File: src/rtl/clap_pkg.sv
// Shared definitions for the clap sequence counter: FSM encoding and default timing
// constants for a 100 MHz system clock.
package clap_pkg;

  typedef logic [1:0] state_t;

  localparam logic [1:0] ST_IDLE    = 2'd0;
  localparam logic [1:0] ST_LOCKOUT = 2'd1;
  localparam logic [1:0] ST_WAIT    = 2'd2;
  localparam logic [1:0] ST_REPORT  = 2'd3;

  // 50 ms lockout, 500 ms inter-clap window at 100 MHz
  localparam int DEFAULT_LOCKOUT_CYCLES = 5_000_000;
  localparam int DEFAULT_WINDOW_CYCLES  = 50_000_000;
  localparam int DEFAULT_COUNT_W        = 4;

endpackage

File: src/rtl/clap_edge_detect.sv
// Rising-edge detector: registers the previous sample and flags 0->1 transitions
// combinationally against the current input.
module clap_edge_detect #(
  parameter logic RESET_VAL = 1'b1
) (
  input  logic clk,
  input  logic rst,
  input  logic sig_i,
  output logic rise_o
);

  logic prev_q;

  always_ff @(posedge clk) begin
    if (rst) prev_q <= RESET_VAL;
    else     prev_q <= sig_i;
  end

  assign rise_o = sig_i & ~prev_q;

endmodule

File: src/rtl/clap_sequence_counter.sv
// Counts debounced claps, groups them into sequences bounded by an inter-clap window,
// and reports each finished sequence's count with a one-cycle valid pulse.
module clap_sequence_counter
  import clap_pkg::*;
#(
  parameter int COUNT_W        = DEFAULT_COUNT_W,
  parameter int LOCKOUT_CYCLES = DEFAULT_LOCKOUT_CYCLES,
  parameter int WINDOW_CYCLES  = DEFAULT_WINDOW_CYCLES
) (
  input  logic               clk,
  input  logic               rst,
  input  logic               ledPeak,
  output logic [COUNT_W-1:0] clapCount,
  output logic [COUNT_W-1:0] seqCount,
  output logic               seqValid,
  output logic               busy
);

  localparam int TMAX = (LOCKOUT_CYCLES > WINDOW_CYCLES) ? LOCKOUT_CYCLES : WINDOW_CYCLES;
  localparam int TW   = $clog2(TMAX + 1);
  localparam logic [TW-1:0] LOCK_LAST = TW'(LOCKOUT_CYCLES - 1);
  localparam logic [TW-1:0] WIN_LAST  = TW'(WINDOW_CYCLES - 1);
  localparam logic [COUNT_W-1:0] ONE  = COUNT_W'(1);

  state_t             state_q, state_d;
  logic [TW-1:0]      timer_q, timer_d;
  logic [COUNT_W-1:0] clap_q, clap_d;
  logic [COUNT_W-1:0] seq_q, seq_d;
  logic               vld_q, vld_d;
  logic               clap_edge;

  function automatic logic [COUNT_W-1:0] sat_inc(input logic [COUNT_W-1:0] c);
    return (&c) ? c : c + ONE;
  endfunction

  // Previous sample resets high so a peak held across reset release is not a clap
  clap_edge_detect #(.RESET_VAL(1'b1)) u_edge (
    .clk    (clk),
    .rst    (rst),
    .sig_i  (ledPeak),
    .rise_o (clap_edge)
  );

  always_comb begin
    state_d = state_q;
    timer_d = timer_q;
    clap_d  = clap_q;
    seq_d   = seq_q;
    case (state_q)
      ST_IDLE: begin
        if (clap_edge) begin
          clap_d  = ONE;
          timer_d = '0;
          state_d = ST_LOCKOUT;
        end
      end
      ST_LOCKOUT: begin
        if (timer_q == LOCK_LAST) begin
          timer_d = '0;
          state_d = ST_WAIT;
        end else begin
          timer_d = timer_q + 1'b1;
        end
      end
      ST_WAIT: begin
        // A clap on the window's last cycle still extends the sequence
        if (clap_edge) begin
          clap_d  = sat_inc(clap_q);
          timer_d = '0;
          state_d = ST_LOCKOUT;
        end else if (timer_q == WIN_LAST) begin
          seq_d   = clap_q;
          state_d = ST_REPORT;
        end else begin
          timer_d = timer_q + 1'b1;
        end
      end
      default: begin
        if (clap_edge) begin
          clap_d  = ONE;
          timer_d = '0;
          state_d = ST_LOCKOUT;
        end else begin
          clap_d  = '0;
          state_d = ST_IDLE;
        end
      end
    endcase
    vld_d = (state_d == ST_REPORT);
  end

  always_ff @(posedge clk) begin
    if (rst) begin
      state_q <= ST_IDLE;
      timer_q <= '0;
      clap_q  <= '0;
      seq_q   <= '0;
      vld_q   <= 1'b0;
    end else begin
      state_q <= state_d;
      timer_q <= timer_d;
      clap_q  <= clap_d;
      seq_q   <= seq_d;
      vld_q   <= vld_d;
    end
  end

  assign clapCount = clap_q;
  assign seqCount  = seq_q;
  assign seqValid  = vld_q;
  assign busy      = (state_q != ST_IDLE);

endmodule

File: config.mk
export PLATFORM = asap7
export DESIGN_NAME = clap_sequence_counter
export DESIGN_NICKNAME = d
export VERILOG_FILES = /design/src/rtl/clap_pkg.sv /design/src/rtl/clap_edge_detect.sv /design/src/rtl/clap_sequence_counter.sv
export SDC_FILE = /design/constraint.sdc
export NUM_CORES = 1
export LEC_CHECK = 0
export BUFFER_PORTS_ARGS = -buffer_cell BUFx2_ASAP7_75t_R
export CORE_UTILIZATION = 50
export CORNER = BC
export DETAILED_ROUTE_END_ITERATION = 6
export PLACE_DENSITY = 0.8
export SLEW_MARGIN = 10
export SYNTH_ARGS = -nofsm -noshare
export SYNTH_HDL_FRONTEND = slang
export SYNTH_HIERARCHICAL = 1
export SYNTH_MINIMUM_KEEP_SIZE = 0
export SYNTH_SLANG_ARGS = --single-unit
File: constraint.sdc
# times in ps, capacitances in fF
create_clock -name clk -period 300 [get_ports clk]
set_input_delay 60 -clock clk [delete_from_list [all_inputs] [get_ports clk]]
set_output_delay 60 -clock clk [all_outputs]
set_load 2 [all_outputs]
File: asap7_excerpts/config.mk
# From asap7/config.mk (excerpt)
# The design's config.mk overrides what is set with ?=.
export DONT_USE_CELLS          = *x1p*_ASAP7* *xp*_ASAP7*
export DONT_USE_CELLS          += SDF* ICG*
export MIN_ROUTING_LAYER       ?= M2
export MIN_CLK_ROUTING_LAYER   ?= M4
export MAX_ROUTING_LAYER       ?= M7
File: asap7_excerpts/tech.lef
# From asap7/lef/asap7_tech_1x_201209.lef (excerpt)
LAYER M1
  TYPE ROUTING ;
  DIRECTION VERTICAL ;
  PITCH 0.036 ;
  WIDTH 0.018 ;
END M1
LAYER M2
  TYPE ROUTING ;
  DIRECTION HORIZONTAL ;
  WIDTH 0.018 ;
  PITCH 0.045 0.036 ;
END M2
LAYER M3
  TYPE ROUTING ;
  DIRECTION VERTICAL ;
  PITCH 0.036 ;
  WIDTH 0.018 ;
END M3
LAYER M4
  TYPE ROUTING ;
  DIRECTION HORIZONTAL ;
  PITCH 0.048 ;
  WIDTH 0.024 ;
END M4
LAYER M5
  TYPE ROUTING ;
  DIRECTION VERTICAL ;
  PITCH 0.048 ;
  WIDTH 0.024 ;
END M5
LAYER M6
  TYPE ROUTING ;
  DIRECTION HORIZONTAL ;
  PITCH 0.064 ;
  WIDTH 0.032 ;
END M6
LAYER M7
  TYPE ROUTING ;
  DIRECTION VERTICAL ;
  PITCH 0.064 ;
  WIDTH 0.032 ;
  TYPE ROUTING ;
  DIRECTION VERTICAL ;
END M7
# From asap7/lef/asap7sc7p5t_28_R_1x_220121a.lef (excerpt)
SITE asap7sc7p5t
  CLASS CORE ;
  SIZE 0.054 BY 0.270 ;
END asap7sc7p5t
File: asap7_excerpts/setRC.tcl
# From asap7/setRC.tcl (excerpt)
# Resistance in kohm and capacitance in fF, per um of wire. Final timing uses extracted values instead.
set_layer_rc -layer M2 -resistance 4.62311E-02 -capacitance 1.84542E-01
set_layer_rc -layer M3 -resistance 3.63251E-02 -capacitance 1.53955E-01
set_layer_rc -layer M4 -resistance 2.03083E-02 -capacitance 1.89434E-01
set_layer_rc -layer M5 -resistance 1.93005E-02 -capacitance 1.71593E-01
set_layer_rc -layer M6 -resistance 1.18619E-02 -capacitance 1.76146E-01
set_layer_rc -layer M7 -resistance 1.25311E-02 -capacitance 1.47030E-01
set_wire_rc -signal -resistance 3.23151E-02 -capacitance 1.73323E-01
set_wire_rc -clock -resistance 5.13971E-02 -capacitance 1.44549E-01
File: asap7_excerpts/cells.lib
/* Excerpt of the cell library that the flow read, with its values unchanged. Cells: for some kinds
   of gate, the type with the most total area after synthesis of the first run. It also covers part
   of the worst setup path after synthesis of the first run. Some of that path's arcs have their
   delay table, with only the index points near the path's slews and loads. Where several tables fit
   an arc's edges, the slowest sets its delay; tables that set no delay on this path are left out.
   Units and nominal conditions, the same in each file, are given once. Everything else is left out.
   */
/* asap7/lib/NLDM/asap7sc7p5t_INVBUF_RVT_FF_nldm_220122.lib.gz */
library (asap7sc7p5t_INVBUF_RVT_FF_nldm_211120) {
  delay_model : table_lookup;
  capacitive_load_unit (1,ff);
  leakage_power_unit : "1pW";
  time_unit : "1ps";
  voltage_unit : "1V";
  nom_temperature : 0;
  nom_voltage : 0.77;
  operating_conditions (PVT_0P77V_0C) {
    process : 1;
    temperature : 0;
    voltage : 0.77;
  }
  lu_table_template (delay_template_7x7_x1) {
    variable_1 : input_net_transition;
    variable_2 : total_output_net_capacitance;
  }
  cell (BUFx2_ASAP7_75t_R) {
    area : 0.0729;
    pin (Y) {
      direction : output;
      function : "A";
      timing () {
        related_pin : "A";
        timing_sense : positive_unate;
        timing_type : combinational;
        cell_fall (delay_template_7x7_x1) {
          index_1 ("5, 10");
          index_2 ("5.76, 11.52");
          values ( \
            "19.421, 26.363", \
            "21.0313, 27.9712" \
          );
        }
      }
    }
    pin (A) {
      direction : input;
      capacitance : 0.577042;
    }
  }
  cell (INVx1_ASAP7_75t_R) {
    area : 0.04374;
    pin (Y) {
      direction : output;
      function : "!A";
      timing () {
        related_pin : "A";
        timing_sense : negative_unate;
        timing_type : combinational;
        cell_rise (delay_template_7x7_x1) {
          index_1 ("10, 20");
          index_2 ("0.72, 1.44");
          values ( \
            "6.61307, 8.77241", \
            "8.68634, 11.5546" \
          );
        }
      }
    }
    pin (A) {
      direction : input;
      capacitance : 0.683716;
    }
  }
}
/* asap7/lib/NLDM/asap7sc7p5t_OA_RVT_FF_nldm_211120.lib.gz */
library (asap7sc7p5t_OA_RVT_FF_nldm_211120) {
  lu_table_template (delay_template_7x7_x1) {
    variable_1 : input_net_transition;
    variable_2 : total_output_net_capacitance;
  }
  cell (OA211x2_ASAP7_75t_R) {
    area : 0.11664;
    leakage_power () {
      value : 109.87;
    }
    pin (Y) {
      direction : output;
      function : "(A1 * B * C) + (A2 * B * C)";
      timing () {
        related_pin : "B";
        timing_sense : positive_unate;
        timing_type : combinational;
        when : "(A1 * A2 * C)";
        cell_fall (delay_template_7x7_x1) {
          index_1 ("10, 20");
          index_2 ("1.44, 2.88, 5.76");
          values ( \
            "27.1545, 30.0301, 34.6137", \
            "30.2822, 33.1619, 37.7473" \
          );
        }
      }
    }
    pin (A1) {
      direction : input;
      capacitance : 0.541166;
    }
    pin (A2) {
      direction : input;
      capacitance : 0.570419;
    }
    pin (B) {
      direction : input;
      capacitance : 0.437017;
    }
    pin (C) {
      direction : input;
      capacitance : 0.447261;
    }
  }
  cell (OAI21x1_ASAP7_75t_R) {
    area : 0.11664;
    pin (Y) {
      direction : output;
      function : "(!A1 * !A2) + (!B)";
      timing () {
        related_pin : "A2";
        timing_sense : negative_unate;
        timing_type : combinational;
        cell_fall (delay_template_7x7_x1) {
          index_1 ("10, 20");
          index_2 ("0.72, 1.44, 2.88");
          values ( \
            "7.03989, 8.62288, 11.5487", \
            "8.36556, 10.1542, 13.3661" \
          );
        }
      }
    }
    pin (A1) {
      direction : input;
      capacitance : 1.23921;
    }
    pin (A2) {
      direction : input;
      capacitance : 1.07892;
    }
    pin (B) {
      direction : input;
      capacitance : 1.37889;
    }
  }
}
/* asap7/lib/NLDM/asap7sc7p5t_SIMPLE_RVT_FF_nldm_211120.lib.gz */
library (asap7sc7p5t_SIMPLE_RVT_FF_nldm_250407) {
  lu_table_template (delay_template_7x7) {
    variable_1 : input_net_transition;
    variable_2 : total_output_net_capacitance;
  }
  cell (AND2x2_ASAP7_75t_R) {
    area : 0.08748;
    pin (Y) {
      direction : output;
      function : "(A * B)";
      timing () {
        related_pin : "B";
        timing_sense : positive_unate;
        timing_type : combinational;
        cell_fall (delay_template_7x7) {
          index_1 ("5, 10");
          index_2 ("1.44, 2.88");
          values ( \
            "13.9294, 16.1726", \
            "15.5715, 17.8149" \
          );
        }
      }
    }
    pin (A) {
      direction : input;
      capacitance : 0.565527;
    }
    pin (B) {
      direction : input;
      capacitance : 0.577011;
    }
  }
  cell (AND3x1_ASAP7_75t_R) {
    area : 0.08748;
    cell_leakage_power : 64.4823;
    leakage_power () {
      value : 64.4823;
    }
    pin (Y) {
      direction : output;
      function : "(A * B * C)";
      timing () {
        related_pin : "C";
        timing_sense : positive_unate;
        timing_type : combinational;
        cell_rise (delay_template_7x7) {
          index_1 ("10, 20");
          index_2 ("1.44, 2.88");
          values ( \
            "20.4043, 24.8589", \
            "21.6116, 26.0782" \
          );
        }
      }
    }
    pin (A) {
      direction : input;
      capacitance : 0.653322;
    }
    pin (B) {
      direction : input;
      capacitance : 0.612447;
    }
    pin (C) {
      direction : input;
      capacitance : 0.645417;
    }
  }
  cell (AND5x2_ASAP7_75t_R) {
    area : 0.2916;
    pin (Y) {
      direction : output;
      function : "(A * B * C * D * E)";
      timing () {
        related_pin : "C";
        timing_sense : positive_unate;
        timing_type : combinational;
        cell_rise (delay_template_7x7) {
          index_1 ("5, 10, 20");
          index_2 ("5.76, 11.52");
          values ( \
            "34.4806, 43.5791", \
            "35.4677, 44.536", \
            "37.1542, 46.2272" \
          );
        }
      }
    }
    pin (A) {
      direction : input;
      capacitance : 1.08663;
    }
    pin (B) {
      direction : input;
      capacitance : 1.0386;
    }
    pin (C) {
      direction : input;
      capacitance : 1.07039;
    }
    pin (D) {
      direction : input;
      capacitance : 1.03709;
    }
    pin (E) {
      direction : input;
      capacitance : 1.02537;
    }
  }
  cell (OR3x1_ASAP7_75t_R) {
    area : 0.08748;
    cell_leakage_power : 72.8067;
    leakage_power () {
      value : 72.8067;
    }
    pin (Y) {
      direction : output;
      function : "(A) + (B) + (C)";
    }
    pin (A) {
      direction : input;
      capacitance : 0.653695;
    }
    pin (B) {
      direction : input;
      capacitance : 0.613187;
    }
    pin (C) {
      direction : input;
      capacitance : 0.646268;
    }
  }
}
/* asap7/lib/NLDM/asap7sc7p5t_SEQ_RVT_FF_nldm_220123.lib */
library (asap7sc7p5t_SEQ_RVT_FF_nldm_220123) {
  cell (DFFHQNx1_ASAP7_75t_R) {
    area : 0.2916;
    leakage_power () {
      value : 150.698;
    }
    pin (QN) {
      direction : output;
      function : "IQN";
    }
    pin (CLK) {
      direction : input;
      capacitance : 0.52201;
    }
    pin (D) {
      direction : input;
      capacitance : 0.62135;
    }
    ff (IQN,IQNN) {
      clocked_on : "CLK";
      next_state : "!D";
    }
  }
}
## The excerpt's cells in the synthesized netlist of the first run

Instances and area:

| cell | count | total area (um2) |
|---|---|---|
| DFFHQNx1 | 38 | 11.081 |
| OA211x2 | 21 | 2.449 |
| OAI21x1 | 21 | 2.449 |
| OR3x1 | 15 | 1.312 |
| AND3x1 | 14 | 1.225 |
| INVx1 | 20 | 0.875 |
| AND5x2 | 2 | 0.583 |
| BUFx2 | 8 | 0.583 |
| AND2x2 | 3 | 0.262 |
| types not in the excerpt (24) | 88 | 9.812 |
| all cells | 230 | 30.633 |

## Cell delays on the worst setup path before layout of the first run

No wires, ideal clock.

| start of the path | value |
|---|---|
| kind | in2reg |
| input arrival | 60.0 ps |

Arcs:

| cell | arc | transitions | input slew (ps) | fanout | output load (fF) | cell delay (ps) |
|---|---|---|---|---|---|---|
| AND2x2 | B to Y | fall to fall | 0.0 | 1 | 0.58 | 10.9 |
| BUFx2 | A to Y | fall to fall | 5.3 | 8 | 6.06 | 19.9 |
| INVx1 | A to Y | fall to rise | 18.0 | 2 | 1.22 | 10.1 |
| AND3x1 | C to Y | rise to rise | 12.2 | 3 | 2.30 | 23.3 |
| AND5x2 | C to Y | rise to rise | 18.2 | 1 | 2.60 | 31.9 |
| BUFx12f | A to Y | rise to rise | 15.8 | 9 | 11.07 | 16.5 |
| BUFx12f | A to Y | rise to rise | 10.3 | 10 | 12.07 | 15.4 |
| OAI21x1 | A2 to Y | rise to fall | 10.7 | 1 | 0.43 | 6.5 |
| OA211x2 | B to Y | fall to fall | 11.7 | 1 | 0.62 | 26.1 |

| at the end point | value |
|---|---|
| data arrival time | 220.6 ps |
| required time | 289.9 ps |
| slack | 69.3 ps |

==> reports/results.ini, run 1 <==
[route]
drt_drc_violations_left=0
dr.pass1.iters=3
finalWirelength_um=484
drtAntennaViolNets=0
routedWlPerCell_um=1.66
drt-initial-drc-count=105
route.vias.total=2111
avgViaCountPerCell=7.25

[yosys]
synth_comb_area_leader=simple AND/OR/NAND/NOR gates
synth_top_flop_cell=DFFHQNx1
ys_ff_latch=38
synthAdderAreaFrac_pct=0
yosys.area_share.simple_pct=32.3
synth_top_cell_by_area=DFFHQNx1
synthCells=230
avgSynthCellArea_um2=0.133
post_synth_xor_area_fraction_pct=1.62
post-synth-top-count-cell=DFFHQNx1
synth_compound_area_share_pct=20.2
largest_cells_by_area_after_synthesis=DFFHQNx1 (36%), OA211x2 (8.0%), OAI21x1 (8.0%)
synth.yosys.seq_area_share_pct=36.2
synth.lib_cells_used.distinct=33
combined_area_of_all_synthesized_cells_um2=30.6
post-synth-top-area-fraction_pct=36.2
synth_async_sr_flop_share_pct=0
yosysWarnings=33
synth.top_cells.by_count=DFFHQNx1 (38), OA211x2 (21), OAI21x1 (21)
synth_fp_nets=233

[timing]
worst_path_setup_slack_after_routing_ps=48.9
hold_viol_final=0
count_of_final_max_slew_check_failures=0
tightestPinTransition_ps=104
fin_crit_sh_pct=83.7
timing.fmax_mhz=3980
clock-skew-final_ps=3.92
relSlewSlack_pct=67.4
fin_setup_tns_ps=0
finalHoldWorstSlack_ps=36.0
grt_setup_unrepaired=false
final-setup-viol-count=0
min_period_ps=251

[setup_path]
r2r_end=timer_q[11]
cp-start-kind=flop
critPathMaxStageDelay_ps=52
setup.worst_path.end_class=flop
worstSetupStartpoint=timer_q[0]
r2r_setup_slack_ps=49
worst_ep_required_time_ps=339
arrival_time_reported_for_the_critical_path_endpoint_ps=290
r2r-start=timer_q[0]
critPathSlowestCell=OA211x2
timing.setup.critical_path_class=flop to flop
cp_cell_sequence=OR4x2, NOR3x1, AND5x2, NOR2x1, OA211x2
path_depth_of_the_worst_reg2reg_path=5
crit_path_max_fanout=23

[floorplanning]
design.portCount=13
floorplan.initialDensity_pct=52.1
die_height_um=9.83
fp.coreArea_um2=58.8
die_x_um=9.83
floorplan.die_area_um2=96.6
row_count=28

[finish]
final_cells=291
final_nets=237
final_core_util_pct=54.3
final_standard_cell_area_without_fillers_um2=31.9
number_of_antenna_cells_inserted=0
layout-area-overhead-vs-synth_pct=4.23
drive_gt1_share_pct=31.1
nFillCells=308

[placement]
detailed_place.area_um2=31.3
io_buffer_count=12
gp_congestion=0.528
dp_hpwl_um=357
post-place-cells=283
place_worst_setup_slack_ps=45.8

[clock_network]
tritoncts=done
post_cts_hold_buffer_count=0
cts_buffer_depth=2
clock_latency_ps=40
tritoncts_buffers=5
post-cts-setup-buffer-count=0
clk_pin_slew_worst_paths_ps=26
ctsHtreeMaxLevel=2
buffer_cell_driving_the_clock_tree_root=BUFx2
cts_sinks=38
gates_resized_cts_repair=0

[run]
cap_violations=0

[global_routing]
grt.m2_usage_pct=15.8
grt_util_m3_pct=12.1
grt_overflow=0
busiest_layer=M2
groute.usage.overall_pct=6.33
grt_pass1_vias=1895
pin_count_of_the_biggest_net_entering_global_routing=24
grt_first_pass_wirelength_um=834
global_route.usage.m4_pct=1.87

[worst_hold_path]
hold-path-endpoint=u_edge/prev_q
holdCritPathClass=input pin to flop
worst_hold_startpoint=ledPeak
hold_path_depth=2

[power_and_ir_drop]
power_density_mw_per_mm2=9850
power.total_uw=314
irDropWorstVdd_v=0.00238
power.leakage_nw=19.8

[run_status]
outcome=finished clean

[power by group]
group,total [mW],internal [mW],switching (mW)
Combinational,0.0191,0.00745,0.0116
Sequential,0.194,0.191,0.00250
Clock,0.101,0.0343,0.0671
[area by class of cell]
type	count	area (um^2)	share of cell area, %
Multi-Input combinational cell	154	16.6	51.9
Sequential cell	38	11.1	34.7
Tap cell	56	1.63	5.11
Timing Repair Buffer	15	1.14	3.56
Inverter	20	0.875	2.74
Clock buffer	6	0.481	1.51
Clock inverter	2	0.146	0.457
[worst max-delay path by stage]
stage                     slack, ps  depth (start not counted)          end
final                            49                          5  timer_q[11]
after global routing             43                          5  timer_q[11]
after CTS                        50                          5  timer_q[15]
after detailed placement         46                          5  timer_q[11]
after global placement           49                          5  timer_q[11]
after floorplan                  69                          9   timer_q[0]
[registers in the layout, summed over array words and instances, names as in the netlist]
name           count
state_q            2
clapCount          4
u_edge/prev_q      1
timer_q           26
seqCount           4
seqValid           1
[cells in the final DEF, fill, tap and decap left out]
cell,instances
OA211x2,21
NOR3x1,3
BUFx2,17
AND4x1,5
XOR2x2,1
XNOR2x2,1
DFFHQNx1,38
AND5x1,6
INVx3,2
AO32x1,1
OR4x1,10
BUFx3,3
AOI21x1,2
AND5x2,2
OAI21x1,21
OR2x2,11
NOR2x1,6
AO21x1,3
AND2x2,3
INVx1,20
AND2x4,1
XNOR2x1,1
AND3x2,1
OA21x2,5
AOI211x1,1
OR2x6,1
AND3x1,14
BUFx4f,1
OR4x2,2
OR3x1,15
OR3x2,1
OR5x1,5
NAND2x1,11
[worst max-delay path: cells and delay by family, from the launching register on]
kind	cells	cell delay, ps
flops	1	51
compound gates	1	52
simple gates	4	143
[cells by family after synthesis]
logic type             after synthesis
flip-flops                          38
AND/OR/NAND/NOR                     97
XOR/XNOR                             3
AO/OA/AOI/OAI                       54
buffers and inverters               38
[routing by layer]
metal	share of wire, %	routed length, um
M5	1.2	6
M6	0	0
M4	8.7	42
M2	42	205
M7	0	0
M3	48	231
No activity file was read; power rests on OpenSTA's default activity.
==> inputs of run 2 (changes only) <==
--- a/config.mk
+++ b/config.mk
@@ -9,7 +9,7 @@
 export CORE_UTILIZATION = 50
 export CORNER = BC
 export DETAILED_ROUTE_END_ITERATION = 6
-export PLACE_DENSITY = 0.8
+export PLACE_DENSITY = 0.83
 export SLEW_MARGIN = 10
 export SYNTH_ARGS = -nofsm -noshare
 export SYNTH_HDL_FRONTEND = slang
==> constraint.sdc (replaced) <==
# times in ps, capacitances in fF
create_clock -name clk -period 210 [get_ports clk]
set_input_delay 42 -clock clk [delete_from_list [all_inputs] [get_ports clk]]
set_output_delay 42 -clock clk [all_outputs]
set_load 2 [all_outputs]
==> run 2 against run 1 <==
Compared with the run above:
- the run now ends with setup timing unresolved
- critical path depth increased by 1
- critical endpoint is now timer_q[2]
- sequential cell count unchanged
- first-iteration DRC count shrank 64%
- worst setup slack worse by 52 ps
- non-clock buffer count rose by 52
- clock-buffer cell count increased by 2
- clock power grew 71%
- largest power group unchanged
- routed wire length rose by 20%
- combinational power increased by 110%
- cell area is 17% higher
- via count is 13% higher
- critical path type unchanged
- core utilization is 9.2 points higher
==> reports/results.ini, run 2 (synthesis gave the netlist of run 1 again) <==
[setup_path]
crit_path_max_fanout=21
path_depth_of_the_worst_reg2reg_path=6
cp-start-kind=flop
critPathMaxStageDelay_ps=46
arrival_time_reported_for_the_critical_path_endpoint_ps=252
critPathSlowestCell=DFFHQNx1
cp_cell_sequence=AND4x1, AND5x1, AND5x2, NOR2x1, BUFx6f, OA211x2
timing.setup.critical_path_class=flop to flop
setup.worst_path.end_class=flop
worst_ep_required_time_ps=249

[route]
drt_drc_violations_left=0
uppermost_signal_routing_layer_after_detailed_routing=M5
routed_length_on_m3_um=290
drtAntennaViolNets=0
finalWirelength_um=579
dr.pass1.iters=3
drt-initial-drc-count=38
detail_route.wirelength.m2_um=239
avgViaCountPerCell=6.93
route.vias.total=2383
routedWlPerCell_um=1.68
detailroute.wirelength.m4_um=42

[global_routing]
grt_first_pass_wirelength_um=907
pin_count_of_the_biggest_net_entering_global_routing=22
grt_pass1_vias=2102
groute.usage.overall_pct=7.05
grt_overflow=0

[run]
cap_violations=0

[power_and_ir_drop]
power.switching_uw=114
p_comb_share_pct=8.0
power.total_uw=488
power.leakage_nw=27.9
power_frac_clock_pct=35.5
cell_internal_pwr_uw=374
seq_power_share_pct=56.5
power.share.switching_pct=23.3
irDropWorstVdd_v=0.00259
power_density_mw_per_mm2=13100

[worst_hold_path]
holdCritPathClass=input pin to flop
hold_path_depth=2

[clock_network]
post_cts_hold_buffer_count=0
cts_buffer_depth=2
clock_latency_ps=40
ctsHtreeMaxLevel=2
tritoncts_buffers=5
cts_sinks=38
buffer_cell_driving_the_clock_tree_root=BUFx2
clk_pin_slew_worst_paths_ps=27
tritoncts=done

[placement]
post-place-cells=325
dp_hpwl_um=416
gp_congestion=0.550
io_buffer_count=12

[timing]
finalHoldWorstSlack_ps=21.1
hold_viol_final=0
relSlewSlack_pct=84.5
fin_crit_sh_pct=101
min_period_ps=213
tightestPinTransition_ps=49.7
clock-skew-final_ps=4.05
timing.fmax_mhz=4700
grt_setup_unrepaired=true
fin_setup_tns_ps=-17.0
worst_path_setup_slack_after_routing_ps=-2.91
final-setup-viol-count=12
count_of_final_max_slew_check_failures=0

[finish]
number_of_antenna_cells_inserted=0
largest_register_ffs=26
mostFrequentLayoutCells=BUFx3 (49), DFFHQNx1 (37), OAI21x1 (21), OA211x2 (21), INVx1 (20)
final_nets=290
multi_input_comb_area_um2=16.9
nFillCells=294
largest_register=timer_q
layout-area-overhead-vs-synth_pct=21.8
regArea_um2=11.1
layout_commonest_cell=BUFx3
drive_gt1_share_pct=44.4
final_cells=344
final_core_util_pct=63.5

[floorplanning]
design.portCount=13
fp.coreArea_um2=58.8
row_count=28
die_height_um=9.83
floorplan.initialDensity_pct=52.1
floorplan.die_area_um2=96.6
die_x_um=9.83

[run_status]
violations_in_the_final_reports=setup timing
outcome=finished with violations

-- run 2: path summary, 6_finish.rpt --
kind	start	slack [ps]	end
min reg2reg	timer_q[21]	46	timer_q[21]
max	timer_q[24]	-3	timer_q[2]
min	rst	21	u_edge/prev_q
max reg2reg	timer_q[24]	-3	timer_q[2]
-- run 2: cell type report --
type,count,share of cell area [%]
Inverter,20,2.34
Timing Repair Buffer,67,16.2
Clock buffer,8,2.11
Tap cell,56,4.38
Multi-Input combinational cell,155,45.3
Sequential cell,38,29.7
-- run 2: worst max-delay path: cells and delay by family (launching register included) --
kind                   cells  cell delay [ps]
AND/OR/NAND/NOR            4              107
AO/OA/AOI/OAI              1               34
buffers and inverters      1               17
flip-flops                 1               46
-- run 2: through the flow --
step                      worst slack, ps  area (um^2)
final                               -2.91         37.3
after global routing                -5.95         37.3
after CTS                           -4.66         36.3
after detailed placement            -7.31         35.2
after global placement              -4.32         35.2
after floorplan                     -13.0         30.6
-- run 2: layer usage --
| metal | GRT usage (%) | vias up |
|---|---|---|
| M1 | - | 953 |
| M2 | 16.2 | 1294 |
| M4 | 2.00 | 11 |
| M3 | 14.5 | 125 |
| M5 | 1.47 | 0 |
| M7 | 0 | - |
| M6 | 0 | 0 |
-- run 2: repair_timing --
item                       in CTS  in global routing
setup buffers                   4                  6
cloned                          0                  1
gates resized for setup         0                  6
setup endpoints to repair       6                 26
pin swaps                       8                 10
-- run 2: power groups by stage --
| stage | registers (mW) | clock network [mW] | logic (mW) |
|---|---|---|---|
| after floorplan | 0.286 | 0 | 0.0271 |
| after global placement | 0.286 | 0 | 0.0367 |
| after detailed placement | 0.287 | 0 | 0.0371 |
| after CTS | 0.275 | 0.173 | 0.0381 |
| after global routing | 0.276 | 0.180 | 0.0407 |
| final | 0.275 | 0.173 | 0.0392 |
==> inputs of run 3 (changes only) <==
--- a/config.mk
+++ b/config.mk
@@ -6,10 +6,12 @@
 export NUM_CORES = 1
 export LEC_CHECK = 0
 export BUFFER_PORTS_ARGS = -buffer_cell BUFx2_ASAP7_75t_R
-export CORE_UTILIZATION = 50
+export CELL_PAD_IN_SITES_DETAIL_PLACEMENT = 1
+export CELL_PAD_IN_SITES_GLOBAL_PLACEMENT = 2
+export CORE_UTILIZATION = 37
 export CORNER = BC
 export DETAILED_ROUTE_END_ITERATION = 6
-export PLACE_DENSITY = 0.83
+export PLACE_DENSITY = 0.88
 export SLEW_MARGIN = 10
 export SYNTH_ARGS = -nofsm -noshare
 export SYNTH_HDL_FRONTEND = slang
==> run 3 against run 2 <==
Compared with the run above:
- the run now ends clean
- die area increased by 28%
- core utilization decreased by 17 points
- cell count increased by 2.3%
- sequential power about the same
- worst setup slack improved by 5.8 ps
- clock power decreased by 20%
- first-iteration DRC count increased by 32%
- via count decreased by 3.9%
- global-route usage decreased by 0.85 points
- worst hold slack improved by 0.30 ps
- combinational power increased by 9.4%
==> reports/results.ini, run 3 (synthesis gave the netlist of run 1 again) <==
[setup_path]
arrival_time_reported_for_the_critical_path_endpoint_ps=238
timing.setup.critical_path_class=flop to flop
cp-start-kind=flop
r2r_end=timer_q[12]
worstSetupStartpoint=timer_q[2]
crit_path_max_fanout=6
worst_ep_required_time_ps=241
setup.worst_path.end_class=flop
r2r_setup_slack_ps=3
r2r-start=timer_q[2]
path_depth_of_the_worst_reg2reg_path=7

[power_and_ir_drop]
p_comb_share_pct=9.4
cell_internal_pwr_uw=341
power_density_mw_per_mm2=12200
power.leakage_nw=28.0
power.switching_uw=115
power.share.switching_pct=25.3
irDropWorstVdd_v=0.00274
power_frac_clock_pct=30.3
seq_power_share_pct=60.3

[timing]
final-setup-viol-count=0
min_period_ps=207
hold_viol_final=0
relSlewSlack_pct=85.3
grt_setup_unrepaired=true
timing.fmax_mhz=4830
count_of_final_max_slew_check_failures=0
tightestPinTransition_ps=46.9
clock-skew-final_ps=3.80
fin_crit_sh_pct=98.6
worst_path_setup_slack_after_routing_ps=2.92

[placement]
io_buffer_count=12
place_worst_setup_slack_ps=-2.97
gp_congestion=0.534
dp_hpwl_um=493
post-place-cells=338

[floorplanning]
fp.coreArea_um2=80.8
row_count=33
floorplan.initialDensity_pct=37.9
floorplan.die_area_um2=123
die_height_um=11.1
design.portCount=13
die_x_um=11.1

[global_routing]
grt_first_pass_wirelength_mm=1.01
pin_count_of_the_biggest_net_entering_global_routing=14
grt_overflow=0
grt_pass1_vias=2223
groute.usage.overall_pct=6.20

[worst_hold_path]
worst_hold_startpoint=rst
hold-path-endpoint=u_edge/prev_q
holdCritPathClass=input pin to flop
hold_path_depth=2

[route]
route.vias.total=2290
drtAntennaViolNets=0
drt_drc_violations_left=0
dr.pass1.iters=3
finalWirelength_um=622
routedWlPerCell_um=1.77
avgViaCountPerCell=6.51
drt-initial-drc-count=50
detailroute.wirelength.m4_um=22
routed_length_on_m3_um=333
uppermost_signal_routing_layer_after_detailed_routing=M5
detail_route.wirelength.m2_um=261

[clock_network]
buffer_cell_driving_the_clock_tree_root=BUFx2
clk_pin_slew_worst_paths_ps=26
post_cts_hold_buffer_count=0
tritoncts=done
cts_sinks=38
tritoncts_buffers=5
cts_buffer_depth=2
ctsHtreeMaxLevel=2
clock_latency_ps=40

[finish]
mostFrequentLayoutCells=BUFx3 (46), DFFHQNx1 (37), OAI21x1 (21), OA211x2 (21), INVx1 (20)
final_core_util_pct=46.2
largest_register=timer_q
largest_register_ffs=26
drive_gt1_share_pct=43.7
regArea_um2=11.1
final_cells=352
nFillCells=538
layout_commonest_cell=BUFx3
number_of_antenna_cells_inserted=0
multi_input_comb_area_um2=16.7
layout-area-overhead-vs-synth_pct=21.8
final_nets=289

[run_status]
outcome=finished clean

[run]
cap_violations=0

## run 3: stage by stage
step                      total power [mW]  area [um^2]  TNS, ps  hold WS (ps)
after global routing                 0.468         37.3    -23.6          19.8
final                                0.456         37.3        0          21.4
after floorplan                      0.313         30.6    -46.4          40.8
after global placement               0.328         36.0    -9.42          49.5
after CTS                            0.458         36.7        0          21.0
after detailed placement             0.328         36.0    -32.8          49.6
## run 3: power by group through the flow
| stage | Combinational (mW) | Sequential (mW) | Clock (mW) |
|---|---|---|---|
| floorplan | 0.0271 | 0.286 | 0 |
| global placement | 0.0415 | 0.286 | 0 |
| detailed placement | 0.0419 | 0.286 | 0 |
| CTS | 0.0424 | 0.275 | 0.140 |
| global route | 0.0445 | 0.275 | 0.148 |
| finish | 0.0429 | 0.275 | 0.138 |
## run 3: layout make-up
type                       count  area share [%]
multi-input combinational    154            44.6
sequential                    38            29.7
timing repair buffer          67            16.6
tap                           66            5.16
inverter                      20            2.34
clock buffer                   6            1.29
clock inverter                 1           0.195
## run 3: worst max-delay path, cell delays in order, from the launching register on
cell and delay, ps:
DFFHQNx1 42, OR4x2 39, OR4x2 36, BUFx6f 16, BUFx6f 13, OR3x1 23
OAI21x1 10, AND3x1 18
## run 3: worst max path at each step
stage,to,cells after the start
detailed placement,timer_q[2],6
CTS,timer_q[10],6
global placement,timer_q[10],6
floorplan,timer_q[13],6
finish,timer_q[12],7
global route,timer_q[8],6
## run 3: layer usage
layer / global-route usage [%] / vias to the layer above
M4: 1.51 / 9
M6: 0 / 0
M1: - / 946
M3: 13.8 / 63
M5: 0.990 / 0
M7: 0 / -
M2: 13.4 / 1272
## run 3: timing repair
action	in CTS	in global routing
pin swaps	5	13
resized for setup	1	3
setup endpoints to repair	7	23
setup buffers	2	6
